<file path="config.mk">
export PLATFORM = ihp-sg13g2
export DESIGN_NAME = reg_wr_arbiter
export DESIGN_NICKNAME = d
export VERILOG_FILES = /design/src/rtl/reg_wr_arbiter_pkg.sv /design/src/rtl/reg_wr_arbiter_rr_pick.sv /design/src/rtl/reg_wr_arbiter.sv
export SDC_FILE = /design/constraint.sdc
export NUM_CORES = 1
export LEC_CHECK = 0
export BUFFER_PORTS_ARGS = -buffer_cell sg13g2_buf_2
export CORE_MARGIN = 20
export CORE_UTILIZATION = 42
export CTS_CLUSTER_DIAMETER = 30
export DETAILED_ROUTE_END_ITERATION = 12
export GPL_TIMING_DRIVEN = 0
export PLACE_DENSITY = 0.78
export RECOVER_POWER = 50
export SLEW_MARGIN = 20
export SYNTH_ARGS = -nofsm -noshare
export SYNTH_HDL_FRONTEND = slang
export SYNTH_HIERARCHICAL = 1
export SYNTH_SLANG_ARGS = --single-unit
</file>
<file path="constraint.sdc">
create_clock -name C_i -period 1.7 [get_ports C_i]
set_clock_uncertainty 0.15 [all_clocks]
set_input_delay 0.17 -clock C_i [delete_from_list [all_inputs] [get_ports C_i]]
set_output_delay 0.17 -clock C_i [all_outputs]
set_load 0.01 [all_outputs]
</file>
<file path="src/rtl/reg_wr_arbiter_pkg.sv">
// ---------------------------------------------------------------------------
// reg_wr_arbiter_pkg
// Shared types and helpers for the register-bank write-port arbiter.
//   arb_state_e : arbiter state (idle search / burst lock)
//   idx_w()     : width of a requester index for a given requester count
// ---------------------------------------------------------------------------
package reg_wr_arbiter_pkg;

    typedef enum logic [0:0] {
        ST_IDLE = 1'b0,
        ST_LOCK = 1'b1
    } arb_state_e;

    // Requester index width; a single requester still needs one bit.
    function automatic int idx_w(input int n);
        if (n < 32'sd2) begin
            return 32'sd1;
        end else begin
            return $clog2(n);
        end
    endfunction

endpackage : reg_wr_arbiter_pkg

</file>
<file path="src/rtl/reg_wr_arbiter_rr_pick.sv">
// ---------------------------------------------------------------------------
// reg_wr_arbiter_rr_pick
// Combinational rotate-priority encoder. Starting at ptr_i and wrapping
// modulo NREQ, reports the first requester whose valid bit is set.
// Ports:
//   valid_i [NREQ] : request vector
//   ptr_i   [IW]   : highest-priority index (always < NREQ)
//   grant_o [IW]   : index of the winning requester (0 when none)
//   any_o          : at least one requester is valid
// ---------------------------------------------------------------------------
module reg_wr_arbiter_rr_pick
    import reg_wr_arbiter_pkg::*;
#(
    parameter int NREQ = 4,
    parameter int IW   = idx_w(NREQ)
) (
    input  logic [NREQ-1:0] valid_i,
    input  logic [IW-1:0]   ptr_i,
    output logic [IW-1:0]   grant_o,
    output logic            any_o
);

    // One spare bit so ptr + offset cannot overflow before the wrap.
    localparam int SW = IW + 1;

    logic [SW-1:0] cand_s;
    logic [IW-1:0] grant_s;
    logic          any_s;

    // Walk the search order ptr, ptr+1, ... and keep the first valid hit.
    always_comb begin
        cand_s  = '0;
        grant_s = '0;
        any_s   = 1'b0;
        for (int k = 0; k < NREQ; k++) begin
            cand_s = {1'b0, ptr_i} + SW'(k);
            if (cand_s >= SW'(NREQ)) begin
                cand_s = cand_s - SW'(NREQ);
            end else begin
                cand_s = cand_s;
            end
            if (!any_s && valid_i[cand_s[IW-1:0]]) begin
                any_s   = 1'b1;
                grant_s = cand_s[IW-1:0];
            end else begin
                any_s   = any_s;
            end
        end
    end

    assign grant_o = grant_s;
    assign any_o   = any_s;

endmodule : reg_wr_arbiter_rr_pick

</file>
<file path="src/rtl/reg_wr_arbiter.sv">
// ---------------------------------------------------------------------------
// reg_wr_arbiter
// Round-robin arbiter sharing the single write port of a register bank
// between NREQ requesters, with burst locking. Write outputs are registered
// and feed the bank's per-register clock enable / data directly.
// Ports:
//   C_i, R_i           : clock (rising edge), synchronous active-high reset
//   req_valid_i [NREQ] : per-requester beat valid
//   req_last_i  [NREQ] : beat is the final one of its burst
//   req_addr_i  [NREQ*AW], req_data_i [NREQ*DW] : packed, requester i at i*W
//   req_ready_o [NREQ] : combinational one-hot/zero accept
//   stall_i            : freezes arbitration and acceptance
//   wr_en_o, wr_addr_o, wr_data_o, wr_src_o : registered bank write beat
//   locked_o           : registered, high while a burst owns the port
// ---------------------------------------------------------------------------
module reg_wr_arbiter
    import reg_wr_arbiter_pkg::*;
#(
    parameter int NREQ    = 4,
    parameter int DW      = 32,
    parameter int AW      = 5,
    parameter bit ZERO_WR = 1'b0
) (
    input  logic                  C_i,
    input  logic                  R_i,
    input  logic [NREQ-1:0]       req_valid_i,
    input  logic [NREQ-1:0]       req_last_i,
    input  logic [NREQ*AW-1:0]    req_addr_i,
    input  logic [NREQ*DW-1:0]    req_data_i,
    output logic [NREQ-1:0]       req_ready_o,
    input  logic                  stall_i,
    output logic                  wr_en_o,
    output logic [AW-1:0]         wr_addr_o,
    output logic [DW-1:0]         wr_data_o,
    output logic [idx_w(NREQ)-1:0] wr_src_o,
    output logic                  locked_o
);

    localparam int IW = idx_w(NREQ);

    // Sequential state
    arb_state_e    state_q, state_d;
    logic [IW-1:0] ptr_q, ptr_d;
    logic [IW-1:0] owner_q, owner_d;
    logic          wr_en_q, wr_en_d;
    logic [AW-1:0] wr_addr_q, wr_addr_d;
    logic [DW-1:0] wr_data_q, wr_data_d;
    logic [IW-1:0] wr_src_q, wr_src_d;
    logic          locked_q, locked_d;

    // Combinational datapath
    logic [IW-1:0]   grant_s;
    logic            any_s;
    logic [NREQ-1:0] ready_s;
    logic            accept_s;
    logic [IW-1:0]   sel_s;
    logic [IW-1:0]   next_ptr_s;
    logic [AW-1:0]   sel_addr_s;
    logic [DW-1:0]   sel_data_s;
    logic            sel_last_s;

    reg_wr_arbiter_rr_pick #(
        .NREQ (NREQ),
        .IW   (IW)
    ) u_pick (
        .valid_i (req_valid_i),
        .ptr_i   (ptr_q),
        .grant_o (grant_s),
        .any_o   (any_s)
    );

    // Ready generation: search winner when idle, owner only when locked.
    // Reset and stall both force every ready bit low.
    always_comb begin
        ready_s = '0;
        if (R_i || stall_i) begin
            ready_s = '0;
        end else begin
            case (state_q)
                ST_IDLE: begin
                    if (any_s) begin
                        ready_s[grant_s] = 1'b1;
                    end else begin
                        ready_s = '0;
                    end
                end
                ST_LOCK: begin
                    ready_s[owner_q] = req_valid_i[owner_q];
                end
                default: begin
                    ready_s = '0;
                end
            endcase
        end
    end

    assign req_ready_o = ready_s;
    assign accept_s    = |(req_valid_i & ready_s);
    assign sel_s       = (state_q == ST_LOCK) ? owner_q : grant_s;

    // Fetch the address/data/last of the requester currently being served.
    always_comb begin
        sel_addr_s = '0;
        sel_data_s = '0;
        sel_last_s = 1'b0;
        for (int i = 0; i < NREQ; i++) begin
            if (sel_s == IW'(i)) begin
                sel_addr_s = req_addr_i[i*AW +: AW];
                sel_data_s = req_data_i[i*DW +: DW];
                sel_last_s = req_last_i[i];
            end else begin
                sel_last_s = sel_last_s;
            end
        end
    end

    // Pointer successor of the served requester, wrapping at NREQ-1.
    always_comb begin
        if (sel_s == IW'(NREQ - 1)) begin
            next_ptr_s = '0;
        end else begin
            next_ptr_s = sel_s + IW'(1);
        end
    end

    // FSM next state: a non-last beat in IDLE locks, a last beat unlocks.
    always_comb begin
        state_d = state_q;
        ptr_d   = ptr_q;
        owner_d = owner_q;
        case (state_q)
            ST_IDLE: begin
                if (accept_s) begin
                    if (sel_last_s) begin
                        ptr_d = next_ptr_s;
                    end else begin
                        state_d = ST_LOCK;
                        owner_d = grant_s;
                    end
                end else begin
                    state_d = ST_IDLE;
                end
            end
            ST_LOCK: begin
                if (accept_s && sel_last_s) begin
                    state_d = ST_IDLE;
                    ptr_d   = next_ptr_s;
                end else begin
                    state_d = ST_LOCK;
                end
            end
            default: begin
                state_d = ST_IDLE;
                ptr_d   = '0;
                owner_d = '0;
            end
        endcase
    end

    // Output register next values: load the beat on accept, else drop the
    // strobe and hold the last address/data/source for the bank.
    always_comb begin
        wr_en_d   = 1'b0;
        wr_addr_d = wr_addr_q;
        wr_data_d = wr_data_q;
        wr_src_d  = wr_src_q;
        locked_d  = (state_d == ST_LOCK);
        if (accept_s) begin
            // Address 0 is a hard-wired zero register unless ZERO_WR is set.
            wr_en_d   = ZERO_WR || (sel_addr_s != AW'(0));
            wr_addr_d = sel_addr_s;
            wr_data_d = sel_data_s;
            wr_src_d  = sel_s;
        end else begin
            wr_en_d   = 1'b0;
        end
    end

    // State and output registers with synchronous reset.
    always_ff @(posedge C_i) begin
        if (R_i) begin
            state_q   <= ST_IDLE;
            ptr_q     <= '0;
            owner_q   <= '0;
            wr_en_q   <= 1'b0;
            wr_addr_q <= '0;
            wr_data_q <= '0;
            wr_src_q  <= '0;
            locked_q  <= 1'b0;
        end else begin
            state_q   <= state_d;
            ptr_q     <= ptr_d;
            owner_q   <= owner_d;
            wr_en_q   <= wr_en_d;
            wr_addr_q <= wr_addr_d;
            wr_data_q <= wr_data_d;
            wr_src_q  <= wr_src_d;
            locked_q  <= locked_d;
        end
    end

    assign wr_en_o   = wr_en_q;
    assign wr_addr_o = wr_addr_q;
    assign wr_data_o = wr_data_q;
    assign wr_src_o  = wr_src_q;
    assign locked_o  = locked_q;

endmodule : reg_wr_arbiter

</file>
After elaboration in Yosys (flattened, before gate mapping) --
Cells that the tools add are included. W data, S select, Z words.
Storage, ports and cells: output and inout port bits 45, input port bits 159, logic and storage cells 105, flip-flop bits (word level) 45
Operators by class: $lt $le $gt $ge 12, reduce and logical (&&, ||, !) cells 16, bitwise gates (word level) 5, eq/ne operators 6, multiplexer cells 51, add/subtract/negate cells 8
Operator list (number):
- $mux W32 | 4
- $mux W2 | 13
- $mux W5 | 4
- $lt A2 B3 Y1 const B | 6
- $mux W1 | 18
- $bmux W1 S2 | 5
- $ge A3 B3 Y1 const B | 3
- $and A4 B4 Y4 | 2
- $mux W4 | 2
- $pmux W4 S2 | 1
- $sub A2 B1 Y2 const B | 4
- $add A2 B2 Y3 const B | 2
- $logic_and A1 B1 Y1 | 6
- $reduce_and A3 Y1 | 2
- $reduce_bool A5 Y1 | 1
- $demux W1 S2 | 2
- $eq A2 B2 Y1 const B | 2
- $ge A2 B1 Y1 const B | 2
- $ne A2 B2 Y1 const B | 2
- $pmux W2 S2 | 1
- $reduce_or A4 Y1 | 1
- $add A2 B1 Y3 const B | 1
- $ge A2 B3 Y1 const B | 1
- $logic_not A1 Y1 | 3
- other kinds (8) | 10

Depth between registers and ports, before layout --
Gate-level depths: netlist (run 1).
word-level depth 26, gate-level depth with buffers 12, gate-level depth less buffers 9

Cells and area by module --
Netlist (run 1), hierarchy kept.
By module, submodules not included:
- reg_wr_arbiter | instances 1, area an instance 5620.9 um2, sequential area each 2204.5 um2, cells each 289
- reg_wr_arbiter_rr_pick | instances 1, area an instance 136.1 um2, sequential area each 0.0 um2, cells each 14

Worst setup path after synthesis (run 1) --
No wires, ideal clock.
path type reg-to-reg, start point register ptr_q[1], end point register owner_q[1], buffers on the path 2, cell stages (with the launch flop) 10, data arrival time 1421 ps, setup time 123 ps, required time 1427 ps, slack 6 ps, path through dfrbpq_1 -> mux2_1 -> a221oi_1 -> buf_2 -> a21o_1 -> buf_4 -> mux2_1 -> mux2_1 -> nor3_2 -> mux2_1
On the way: longest elaborated chain between the ends 24
RTL lines:
- start: declaration | RTL line reg_wr_arbiter.sv:43 | logic [IW-1:0] ptr_q, ptr_d;
- start signal: assignment | RTL line reg_wr_arbiter.sv:192 | ptr_q <= ptr_d;
- parallel branches: the longest is 13 deep, another holds $add A2 B1 Y3
- $mux W2 (*) | RTL line reg_wr_arbiter_rr_pick.sv:42 | if (!any_s && valid_i[cand_s[IW-1:0]]) begin
- via grant_s[0] | RTL line reg_wr_arbiter.sv:52 | logic [IW-1:0] grant_s;
- $lt A2 B3 Y1 (not written as such) or $ge A2 B1 Y1 (tied branches) | RTL line reg_wr_arbiter.sv:82 | ready_s[grant_s] = 1'b1;
- $logic_and A1 B1 Y1 (not written as such) | RTL line reg_wr_arbiter.sv:82
- $mux W1 (not written as such) | RTL line reg_wr_arbiter.sv:82
- $demux W1 S2 | RTL line reg_wr_arbiter.sv:82
- $mux W4 | RTL line reg_wr_arbiter.sv:81 | if (any_s) begin
- $pmux W4 S2 | RTL line reg_wr_arbiter.sv:79 | case (state_q)
- $mux W4 | RTL line reg_wr_arbiter.sv:76 | if (R_i || stall_i) begin
- $and A4 B4 Y4 | RTL line reg_wr_arbiter.sv:98 | assign accept_s = |(req_valid_i & ready_s);
- $reduce_or A4 Y1 | RTL line reg_wr_arbiter.sv:98
- $reduce_and A3 Y1 (no line) (*)
- end signal: assignment | RTL line reg_wr_arbiter.sv:193 | owner_q <= owner_d;
- end: declaration | RTL line reg_wr_arbiter.sv:44 | logic [IW-1:0] owner_q, owner_d;
Mark *: on every way through the listed nets, which the timed path passes. The select of a mux whose other input is x is not followed. A chain may end at the register's enable or synchronous reset.

Worst setup path in the final report (run 1) --
start point register ptr_q[1], end point register wr_src_q[0] (netlist: wr_src_o[0])
On the way: longest elaborated chain between the ends 23
RTL lines:
- parallel branches: the longest is 13 deep, another holds $add A2 B1 Y3
- $mux W2 (*) | RTL line reg_wr_arbiter_rr_pick.sv:42
- via grant_s[1] | RTL line reg_wr_arbiter.sv:52
- $lt A2 B3 Y1 (not written as such) or $ge A2 B1 Y1 (tied branches) | RTL line reg_wr_arbiter.sv:82
- $logic_and A1 B1 Y1 (not written as such) | RTL line reg_wr_arbiter.sv:82
- $mux W1 (not written as such) | RTL line reg_wr_arbiter.sv:82
- $demux W1 S2 (*) | RTL line reg_wr_arbiter.sv:82
- $mux W4 (*) | RTL line reg_wr_arbiter.sv:81
- $pmux W4 S2 (*) | RTL line reg_wr_arbiter.sv:79
- $mux W4 (*) | RTL line reg_wr_arbiter.sv:76
- $and A4 B4 Y4 (*) | RTL line reg_wr_arbiter.sv:98
- $reduce_or A4 Y1 (*) | RTL line reg_wr_arbiter.sv:98
- end signal: assignment | RTL line reg_wr_arbiter.sv:197 | wr_src_q <= wr_src_d;
- end: declaration | RTL line reg_wr_arbiter.sv:48 | logic [IW-1:0] wr_src_q, wr_src_d;
Marked as above.

==> metrics.yaml, run 1 <==
status: "finished with violations"
failed_checks: "setup timing"
period_needed_ps: 1962
netlist_instances: 303
slew_violations: 0
wirelength_mm: 20.09
setup_viol: 48
setup_slack_ps: -261.8
core.rowCount: 30
ys_warn_count: 4
holdCritPathClass: "primary input to flop"
overflow: 0
r2r_end: "wr_src_o[0]"
worstSetupPathType: "flop to flop"
hpwl_mm: 16.25
clockRootBuffer: "buf_4"
htree_levels: 3
drcViolationCount: 0
gp_congestion: 0.5920
route.vias.total: 3576
pwr-share-comb_pct: 38.8
yosys.area.top_type: "dfrbpq_1"
leakage_uw: 0.3200
hold_path_depth: 3
seqPwrFrac_pct: 47.5
worst_pin_slew_ps: 264.5
powerDensity_nw_per_um2: 350.2
final_cell_mix: "189 x buf_2, 64 x buf_1, 45 x tiehi, 44 x dfrbpq_1, 41 x nand2_2"
nWellTaps: 0
critPathMaxStageDelay_ps: 210
cap_violations: 0
nFillCells: 603
hold_viol: 0
clk_latency_ps: 240
dr.pass1.iters: 4
final_area_um2: 9429
crit_slowest_cell: "dfrbpq_2"
grt_pass1_vias: 3614
drive_above_1_share_pct: 50.32
place_area_um2: 8076
cts_num_sinks: 45
worstSetupStartpoint: "ptr_q[1]"
peakVddDrop_uv: 5951
antenna_found_initial: 0
die_area_um2: 24670
pre_cts_ws_ps: -892.6
cts_made_buffers: 9
viasPerCell: 5.749
fmax_ghz: 0.5097
drv_fanout: 0
wl_per_cell_um: 32.29
relSlewSlack_pct: 89.45
final_nets: 780
port_buffers: 202
clockPowerShare_pct: 13.6
cp-end-kind: "flop"
cp_top_family: "buffers and inverters"
r2r_slack_ps: -260
start_util_pct: 43.53
antenna_left: 0
synth_seq_cells: 45
cts_tree: "done"
grt.total_usage_pct: 10.53
yosys.area.top_type_share_pct: 38.29
synth.avg_cell_area_um2: 19.00
rsz0062_at_grt: "true"
min_to: "wr_data_o[1]"
crit_top_cell: "buf_1"
min-delay-start: "R_i"
syn_area_um2: 5757
critical_path.max_fanout: 4
rr_worst_depth: 17
regArea_um2: 2206
switching_power_uw: 789.2
cp_num_buf_inv: 10
start_kind: "flop"
clockBufferDepth: 2
ys_seq_area_share_pct: 38.29
multi_input_area_um2: 3464
p_int_uw: 2513
path_cells: "buf_1 > a21oi_2 > o21ai_1 > a21oi_2 > mux2_1 > buf_8 > nor3_2 > a22oi_1 > buf_1 > buf_1 > buf_2 > buf_1 > buf_1 > buf_1 > buf_1 > buf_1 > a21oi_1"
drt-initial-drc-count: 250
synthTopCellsByArea: "dfrbpq_1 38%, mux4_1 25%, nand2_1 9.7%, a21oi_1 7.6%, buf_8 3.3%"
yosysUniqueCellTypes: 30
fp.coreArea_um2: 13230
grt_max_degree: 9
dieHeight_um: 157.1
cp.required_ps: 1660
grt_first_pass_wirelength_mm: 27.98
final_common_cell: "buf_2"
switching_share_pct: 23.90
cp.arrival_ps: 1920
fp.dieW_um: 157.1
syn2layout_area_growth_pct: 63.79
holdBufCountCts: 0
clkTransAtPathRegs_ps: 50
fin_setup_tns_ps: -9998
finalCritPeriodShare_pct: 115.4
timing.rr.start: "ptr_q[1]"
antenna_cells: 0
pin_count: 204
-- worst reg2reg max path: stages, from the launching register on --
cell      delay, ps
dfrbpq_2        210
buf_1            90
a21oi_2          60
o21ai_1         130
a21oi_2         120
mux2_1          150
buf_8            90
nor3_2           60
a22oi_1          90
buf_1            90
buf_1            70
buf_2            80
buf_1            80
buf_1            80
buf_1            80
buf_1            70
buf_1            70
a21oi_1          60
-- Yosys cell counts --
master    number
a221oi_1       1
nand3_1        8
nand4_1        1
nor3_2         2
o21ai_1        3
xnor2_1        1
tiehi          1
and2_1         6
and3_1         1
nand2b_1       3
buf_8          8
a21oi_1       48
mux2_1         9
a21o_1         3
nand3b_1       1
a22oi_1        2
buf_4          7
nor2b_1        3
dfrbpq_1      45
nor3_1         3
buf_1          8
nor4_1         4
buf_2          3
inv_1          7
mux4_1        38
nor2b_2        1
nand2_1       77
or2_1          2
nor2_1         6
or4_1          1
-- what timing repair did --
| item | CTS | global route |
|---|---|---|
| pin swaps | 32 | 22 |
| setup endpoints to repair | 48 | 49 |
| resized for setup | 101 | 46 |
| setup buffers | 33 | 11 |
-- sequential cells by signal (all words and copies together) (netlist names) --
register   cells
wr_data_o     32
wr_addr_o      5
owner_q        2
ptr_q          2
wr_src_o       2
locked_o       1
wr_en_o        1
-- routing by layer --
layer / wire, µm / global-route usage (%) / share of wire (%)
Metal4: 761 / 0 / 3.8
Metal3: 8210 / 15.33 / 41
Metal2: 11120 / 28.33 / 55
Metal5: 0 / 0 / 0
-- power groups by stage --
stage	Clock, µW	Combinational (µW)	Sequential, µW
6_report	450	1280	1570
5_1_grt	492	1350	1570
4_1_cts	457	1200	1570
3_5_place_dp	0	995	1590
3_3_place_gp	0	936	1580
2_1_floorplan	0	630	1600
-- metrics by stage --
| stage | util (%) | power [µW] | instances | hold slack, ps |
|---|---|---|---|---|
| after floorplan | - | 2227 | 347 | 147.8 |
| after global placement | 59.79 | 2519 | 549 | 131.5 |
| after detailed placement | 61.06 | 2582 | 572 | 134.9 |
| after CTS | 68.90 | 3228 | 613 | 49.83 |
| after global routing | 71.29 | 3419 | 622 | 52.94 |
| final | 71.29 | 3302 | 622 | 70.99 |
-- layout make-up --
class	instances	area share, %
multi-input cells	224	36.73
plain buffers	26	5.368
tie cells	45	3.464
inverters	7	0.4041
clock buffers	9	1.385
repair buffers	263	29.07
flip-flops and latches	45	23.40
clock inverters	3	0.1732
-- how the worst max path moves through the flow --
stage	end	cells after the start	slack [ps]
3_5_place_dp	wr_data_o[13]	14	-890
5_1_grt	wr_src_o[0]	15	-370
6_report	wr_src_o[0]	17	-260
4_1_cts	owner_q[1]	12	-220
3_3_place_gp	wr_data_o[2]	13	-260
2_1_floorplan	owner_q[1]	9	6
-- cells by family after synthesis --
logic type,share of synthesized area (%)
AOI/OAI and AO/OA,9.328
xor gates and xnor gates,0.2521
buffers and inverters,7.186
DFF,38.29
muxes,27.99
other,0.1261
and+or+nand+nor,16.83
No activity file was read; power rests on OpenSTA's default activity.
==> inputs of run 2 (changes only) <==
--- a/config.mk
+++ b/config.mk
@@ -7,11 +7,12 @@
 export LEC_CHECK = 0
 export BUFFER_PORTS_ARGS = -buffer_cell sg13g2_buf_2
 export CORE_MARGIN = 20
-export CORE_UTILIZATION = 42
+export CORE_UTILIZATION = 43
+export CTS_BUF_LIST = sg13g2_buf_2 sg13g2_buf_4 sg13g2_buf_8
 export CTS_CLUSTER_DIAMETER = 30
 export DETAILED_ROUTE_END_ITERATION = 12
 export GPL_TIMING_DRIVEN = 0
-export PLACE_DENSITY = 0.78
+export PLACE_DENSITY = 0.8
 export RECOVER_POWER = 50
 export SLEW_MARGIN = 20
 export SYNTH_ARGS = -nofsm -noshare
==> metrics.yaml, run 2 (same netlist as run 1, synthesis figures left out) <==
fp.dieW_um: 155.7
slew_violations: 0
start_kind: "flop"
dp.cells: 572
syn2layout_area_growth_pct: 60.38
grt_max_degree: 9
leakage_uw: 0.2952
fmax_ghz: 0.5132
setup_slack_ps: -248.4
worstSetupPathType: "flop to flop"
drt-initial-drc-count: 294
relSlewSlack_pct: 89.18
drcViolationCount: 0
antenna_found_initial: 0
powerDensity_nw_per_um2: 355.1
peakVddDrop_uv: 11630
dieHeight_um: 155.7
dr.pass1.iters: 4
gp_congestion: 0.6037
fin_cells: 611
cts_tree: "done"
setup_viol: 47
finalCritPeriodShare_pct: 114.6
viasPerCell: 5.831
antenna_cells: 0
wirelength_mm: 20.37
htree_levels: 3
place_area_um2: 8076
critical_path.max_fanout: 6
final_area_um2: 9233
pin_count: 204
cts_made_buffers: 9
antenna_left: 0
start_util_pct: 45.59
grt_pass1_vias: 3638
nWellTaps: 0
clkTransAtPathRegs_ps: 50
final_cell_mix: "193 x buf_2, 53 x buf_1, 47 x nand2_1, 45 x tiehi, 44 x dfrbpq_1"
power_uw: 3279
clockBufferDepth: 2
rsz0062_at_grt: "true"
cp.arrival_ps: 1920
utilization_pct: 73.12
holdCritPathClass: "primary input to flop"
grt_first_pass_wirelength_mm: 28.23
cp-end-kind: "flop"
hold_viol: 0
drive_above_1_share_pct: 49.43
port_buffers: 202
period_needed_ps: 1948
r2r_slack_ps: -250
worst_pin_slew_ps: 271.3
wl_per_cell_um: 33.34
largest_register_ff_count: 32
core.rowCount: 29
hpwl_mm: 16.20
die_area_um2: 24250
final_nets: 769
cp.required_ps: 1670
final_common_cell: "buf_2"
pre_cts_ws_ps: -882.5
drv_fanout: 0
fp.coreArea_um2: 12630
clk_latency_ps: 240
grt.total_usage_pct: 10.71
cap_violations: 0
overflow: 0
route.vias.total: 3563
clockRootBuffer: "buf_4"
nFillCells: 559
status: "finished with violations"
failed_checks: "setup timing"
cts_num_sinks: 45
[run 2: cell types whose count changed in the layout (fill, tap and decap cells not counted), sizes merged]
cell	change
buf	-11
[run 2: critical path, cell delays in order (launching register included)]
cell and delay, ps:
dfrbpq_2 210, mux2_1 160, a221oi_1 190, buf_2 150, nand3_1 120, o21ai_1 140, a22oi_1 110, buf_2 100
and3_1 90, buf_8 90, nor3_2 140, mux2_1 180
[run 2: path summary, 6_finish.rpt]
check                     from      endpoint  depth (start not counted)
setup reg to reg      ptr_q[1]    owner_q[1]                         11
setup / recovery      ptr_q[1]    owner_q[1]                         11
hold / removal             R_i  wr_data_o[0]                          3
hold reg to reg   wr_data_o[7]  wr_data_o[7]                          2
[run 2: timing repair]
item / in CTS / in global routing
hold buffers: 0 / 0
gates cloned: 0 / 0
setup buffers: 18 / 10
setup endpoints to repair: 48 / 48
pin swaps: 22 / 18
gates resized for setup: 70 / 68
[run 2: report_power, final]
part	switching, µW	internal (µW)	total (µW)
Clock	257	200	457
Sequential	32.5	1540	1570
Combinational	500	749	1250
Total	789	2490	3280
[run 2: layout make-up]
class	instances	area, µm²	share of cell area, %
repair buffers	252	2575	27.88
multi-input cells	224	3420	37.04
tie cells	45	326.6	3.537
plain buffers	26	518.9	5.620
clock buffers	9	130.6	1.415
clock inverters	3	16.33	0.1769
flip-flops and latches	45	2206	23.89
inverters	7	39.92	0.4323
[run 2: stage by stage]
| step | hold slack [ps] | TNS [ps] |
|---|---|---|
| after floorplan | 147.8 | 0 |
| after global placement | 131.2 | -10610 |
| after detailed placement | 136.7 | -26470 |
| after CTS | 36.16 | -6442 |
| after global routing | 62.05 | -14340 |
| final | 59.48 | -9813 |
[run 2: routing by layer]
| layer | vias to the layer above | track usage, % | wire length (µm) |
|---|---|---|---|
| Metal1 | 1746 | - | - |
| Metal2 | 1694 | 28.31 | 11050 |
| Metal5 | - | 0 | 0 |
| Metal4 | 0 | 0.2288 | 1039 |
| Metal3 | 123 | 15.82 | 8285 |
==> inputs of run 3 (changes only) <==
--- a/config.mk
+++ b/config.mk
@@ -5,14 +5,17 @@
 export SDC_FILE = /design/constraint.sdc
 export NUM_CORES = 1
 export LEC_CHECK = 0
+export ABC_AREA = 0
 export BUFFER_PORTS_ARGS = -buffer_cell sg13g2_buf_2
-export CORE_MARGIN = 20
-export CORE_UTILIZATION = 43
+export CELL_PAD_IN_SITES_DETAIL_PLACEMENT = 0
+export CELL_PAD_IN_SITES_GLOBAL_PLACEMENT = 1
+export CORE_MARGIN = 17
+export CORE_UTILIZATION = 33
 export CTS_BUF_LIST = sg13g2_buf_2 sg13g2_buf_4 sg13g2_buf_8
 export CTS_CLUSTER_DIAMETER = 30
 export DETAILED_ROUTE_END_ITERATION = 12
 export GPL_TIMING_DRIVEN = 0
-export PLACE_DENSITY = 0.8
+export PLACE_DENSITY_LB_ADDON = 0.1
 export RECOVER_POWER = 50
 export SLEW_MARGIN = 20
 export SYNTH_ARGS = -nofsm -noshare
==> metrics.yaml, run 3 (same netlist as run 1, synthesis figures left out) <==
worst_pin_slew_ps: 258.1
critical_path.max_fanout: 8
cp-end-kind: "flop"
cp_num_buf_inv: 7
period_needed_ps: 1931
grt.total_usage_pct: 9.077
die_area_um2: 27580
fp.coreArea_um2: 16900
fin_cells: 620
crit_top_cell: "buf_8"
clkTransAtPathRegs_ps: 50
gp_congestion: 0.5623
critPathMaxStageDelay_ps: 220
final_cell_mix: "190 x buf_2, 63 x buf_1, 60 x nand2_1, 45 x tiehi, 44 x dfrbpq_1"
dp.cells: 572
drive_above_1_share_pct: 44.19
drt-initial-drc-count: 235
peakVddDrop_uv: 6572
rsz0062_at_grt: "true"
fp.dieW_um: 166.1
drv_fanout: 0
cap_violations: 0
wirelength_mm: 18.69
grt_max_degree: 9
cts_made_buffers: 9
dr.pass1.iters: 4
holdCritPathClass: "primary input to flop"
nFillCells: 985
core.rowCount: 34
wl_metal3_mm: 8.006
path_cells: "mux2_1 > a221oi_1 > buf_2 > buf_8 > buf_1 > a21oi_2 > buf_8 > buf_8 > buf_8 > buf_8 > mux4_1 > nand2_1 > a21oi_1"
regArea_um2: 2206
relSlewSlack_pct: 89.71
viasPerCell: 5.369
failed_checks: "setup timing"
antenna_cells: 0
start_kind: "flop"
cp.arrival_ps: 1880
dieHeight_um: 166.1
status: "finished with violations"
largest_register_ff_count: 32
nWellTaps: 0
powerDensity_nw_per_um2: 354.2
clk_latency_ps: 230
routed.top_layer: "Metal4"
pin_count: 204
syn2layout_area_growth_pct: 59.25
overflow: 0
grt_first_pass_wirelength_mm: 27.60
final_nets: 778
leakage_uw: 0.5456
antenna_left: 0
grt_pass1_vias: 3564
wl_metal2_mm: 10.28
route.vias.total: 3329
setup_slack_ps: -231.4
cts_tree: "done"
start_util_pct: 34.06
utilization_pct: 54.24
port_buffers: 202
drcViolationCount: 0
crit_slowest_cell: "dfrbpq_2"
multi_input_area_um2: 3297
wl_per_cell_um: 30.14
clockRootBuffer: "buf_4"
cp_top_family: "buffers and inverters"
pre_cts_ws_ps: -924.4
routed-wl-metal4_um: 404
hold_viol: 0
cp.required_ps: 1650
holdBufCountCts: 0
fmax_ghz: 0.5178
final_common_cell: "buf_2"
clockBufferDepth: 2
worstSetupPathType: "flop to flop"
setup_viol: 45
htree_levels: 3
cts_num_sinks: 45
finalCritPeriodShare_pct: 113.6
antenna_found_initial: 0
hpwl_mm: 15.38
hold_slack_ps: 48.90
slew_violations: 0
power_uw: 3248
-- run 3: cell types whose count changed in the layout (fill, tap and decap cells not counted), sizes merged --
cell	previous run	this run
buf	287	296
-- run 3: area by class of cell --
| class | instances | area share, % |
|---|---|---|
| Buffer | 26 | 5.423 |
| Clock buffer | 9 | 1.425 |
| Clock inverter | 3 | 0.1781 |
| Inverter | 7 | 0.4354 |
| Multi-Input combinational cell | 224 | 35.96 |
| Sequential cell | 45 | 24.06 |
| Tie cell | 45 | 3.562 |
| Timing Repair Buffer | 261 | 28.95 |
-- run 3: final timing paths --
path	end	depth (start not counted)	slack, ps	startpoint
hold reg to reg	wr_data_o[1]	2	150	wr_data_o[1]
setup reg to reg	wr_data_o[9]	13	-230	ptr_q[1]
hold / removal	wr_data_o[1]	3	50	R_i
setup / recovery	wr_data_o[9]	13	-230	ptr_q[1]
-- run 3: metrics by stage --
stage | area [µm²] | TNS (ps)
6_report | 9168 | -8009
5_1_grt | 9168 | -12330
4_1_cts | 9021 | -6248
3_5_place_dp | 8076 | -26830
3_3_place_gp | 7909 | -12750
2_1_floorplan | 6076 | 0
-- run 3: tightest hold or removal path, stage by stage --
cell and delay, ps:
buf_2 80, buf_1 110, a21oi_1 40
-- run 3: what timing repair did --
action,in CTS,in global routing
setup buffers,31,18
gates resized for setup,90,16
pin swaps,21,15
setup endpoints to repair,48,48
-- run 3: layer usage --
| layer | vias up | GRT usage [%] |
|---|---|---|
| Metal1 | 1765 | - |
| Metal2 | 1503 | 23.71 |
| Metal3 | 61 | 13.82 |
| Metal4 | 0 | 0 |
| Metal5 | - | 0 |
-- run 3: where the power goes --
| group | total (µW) | switching [µW] | internal [µW] |
|---|---|---|---|
| sequential | 1570 | 27.2 | 1540 |
| combinational | 1220 | 471 | 749 |
| clock | 462 | 261 | 201 |
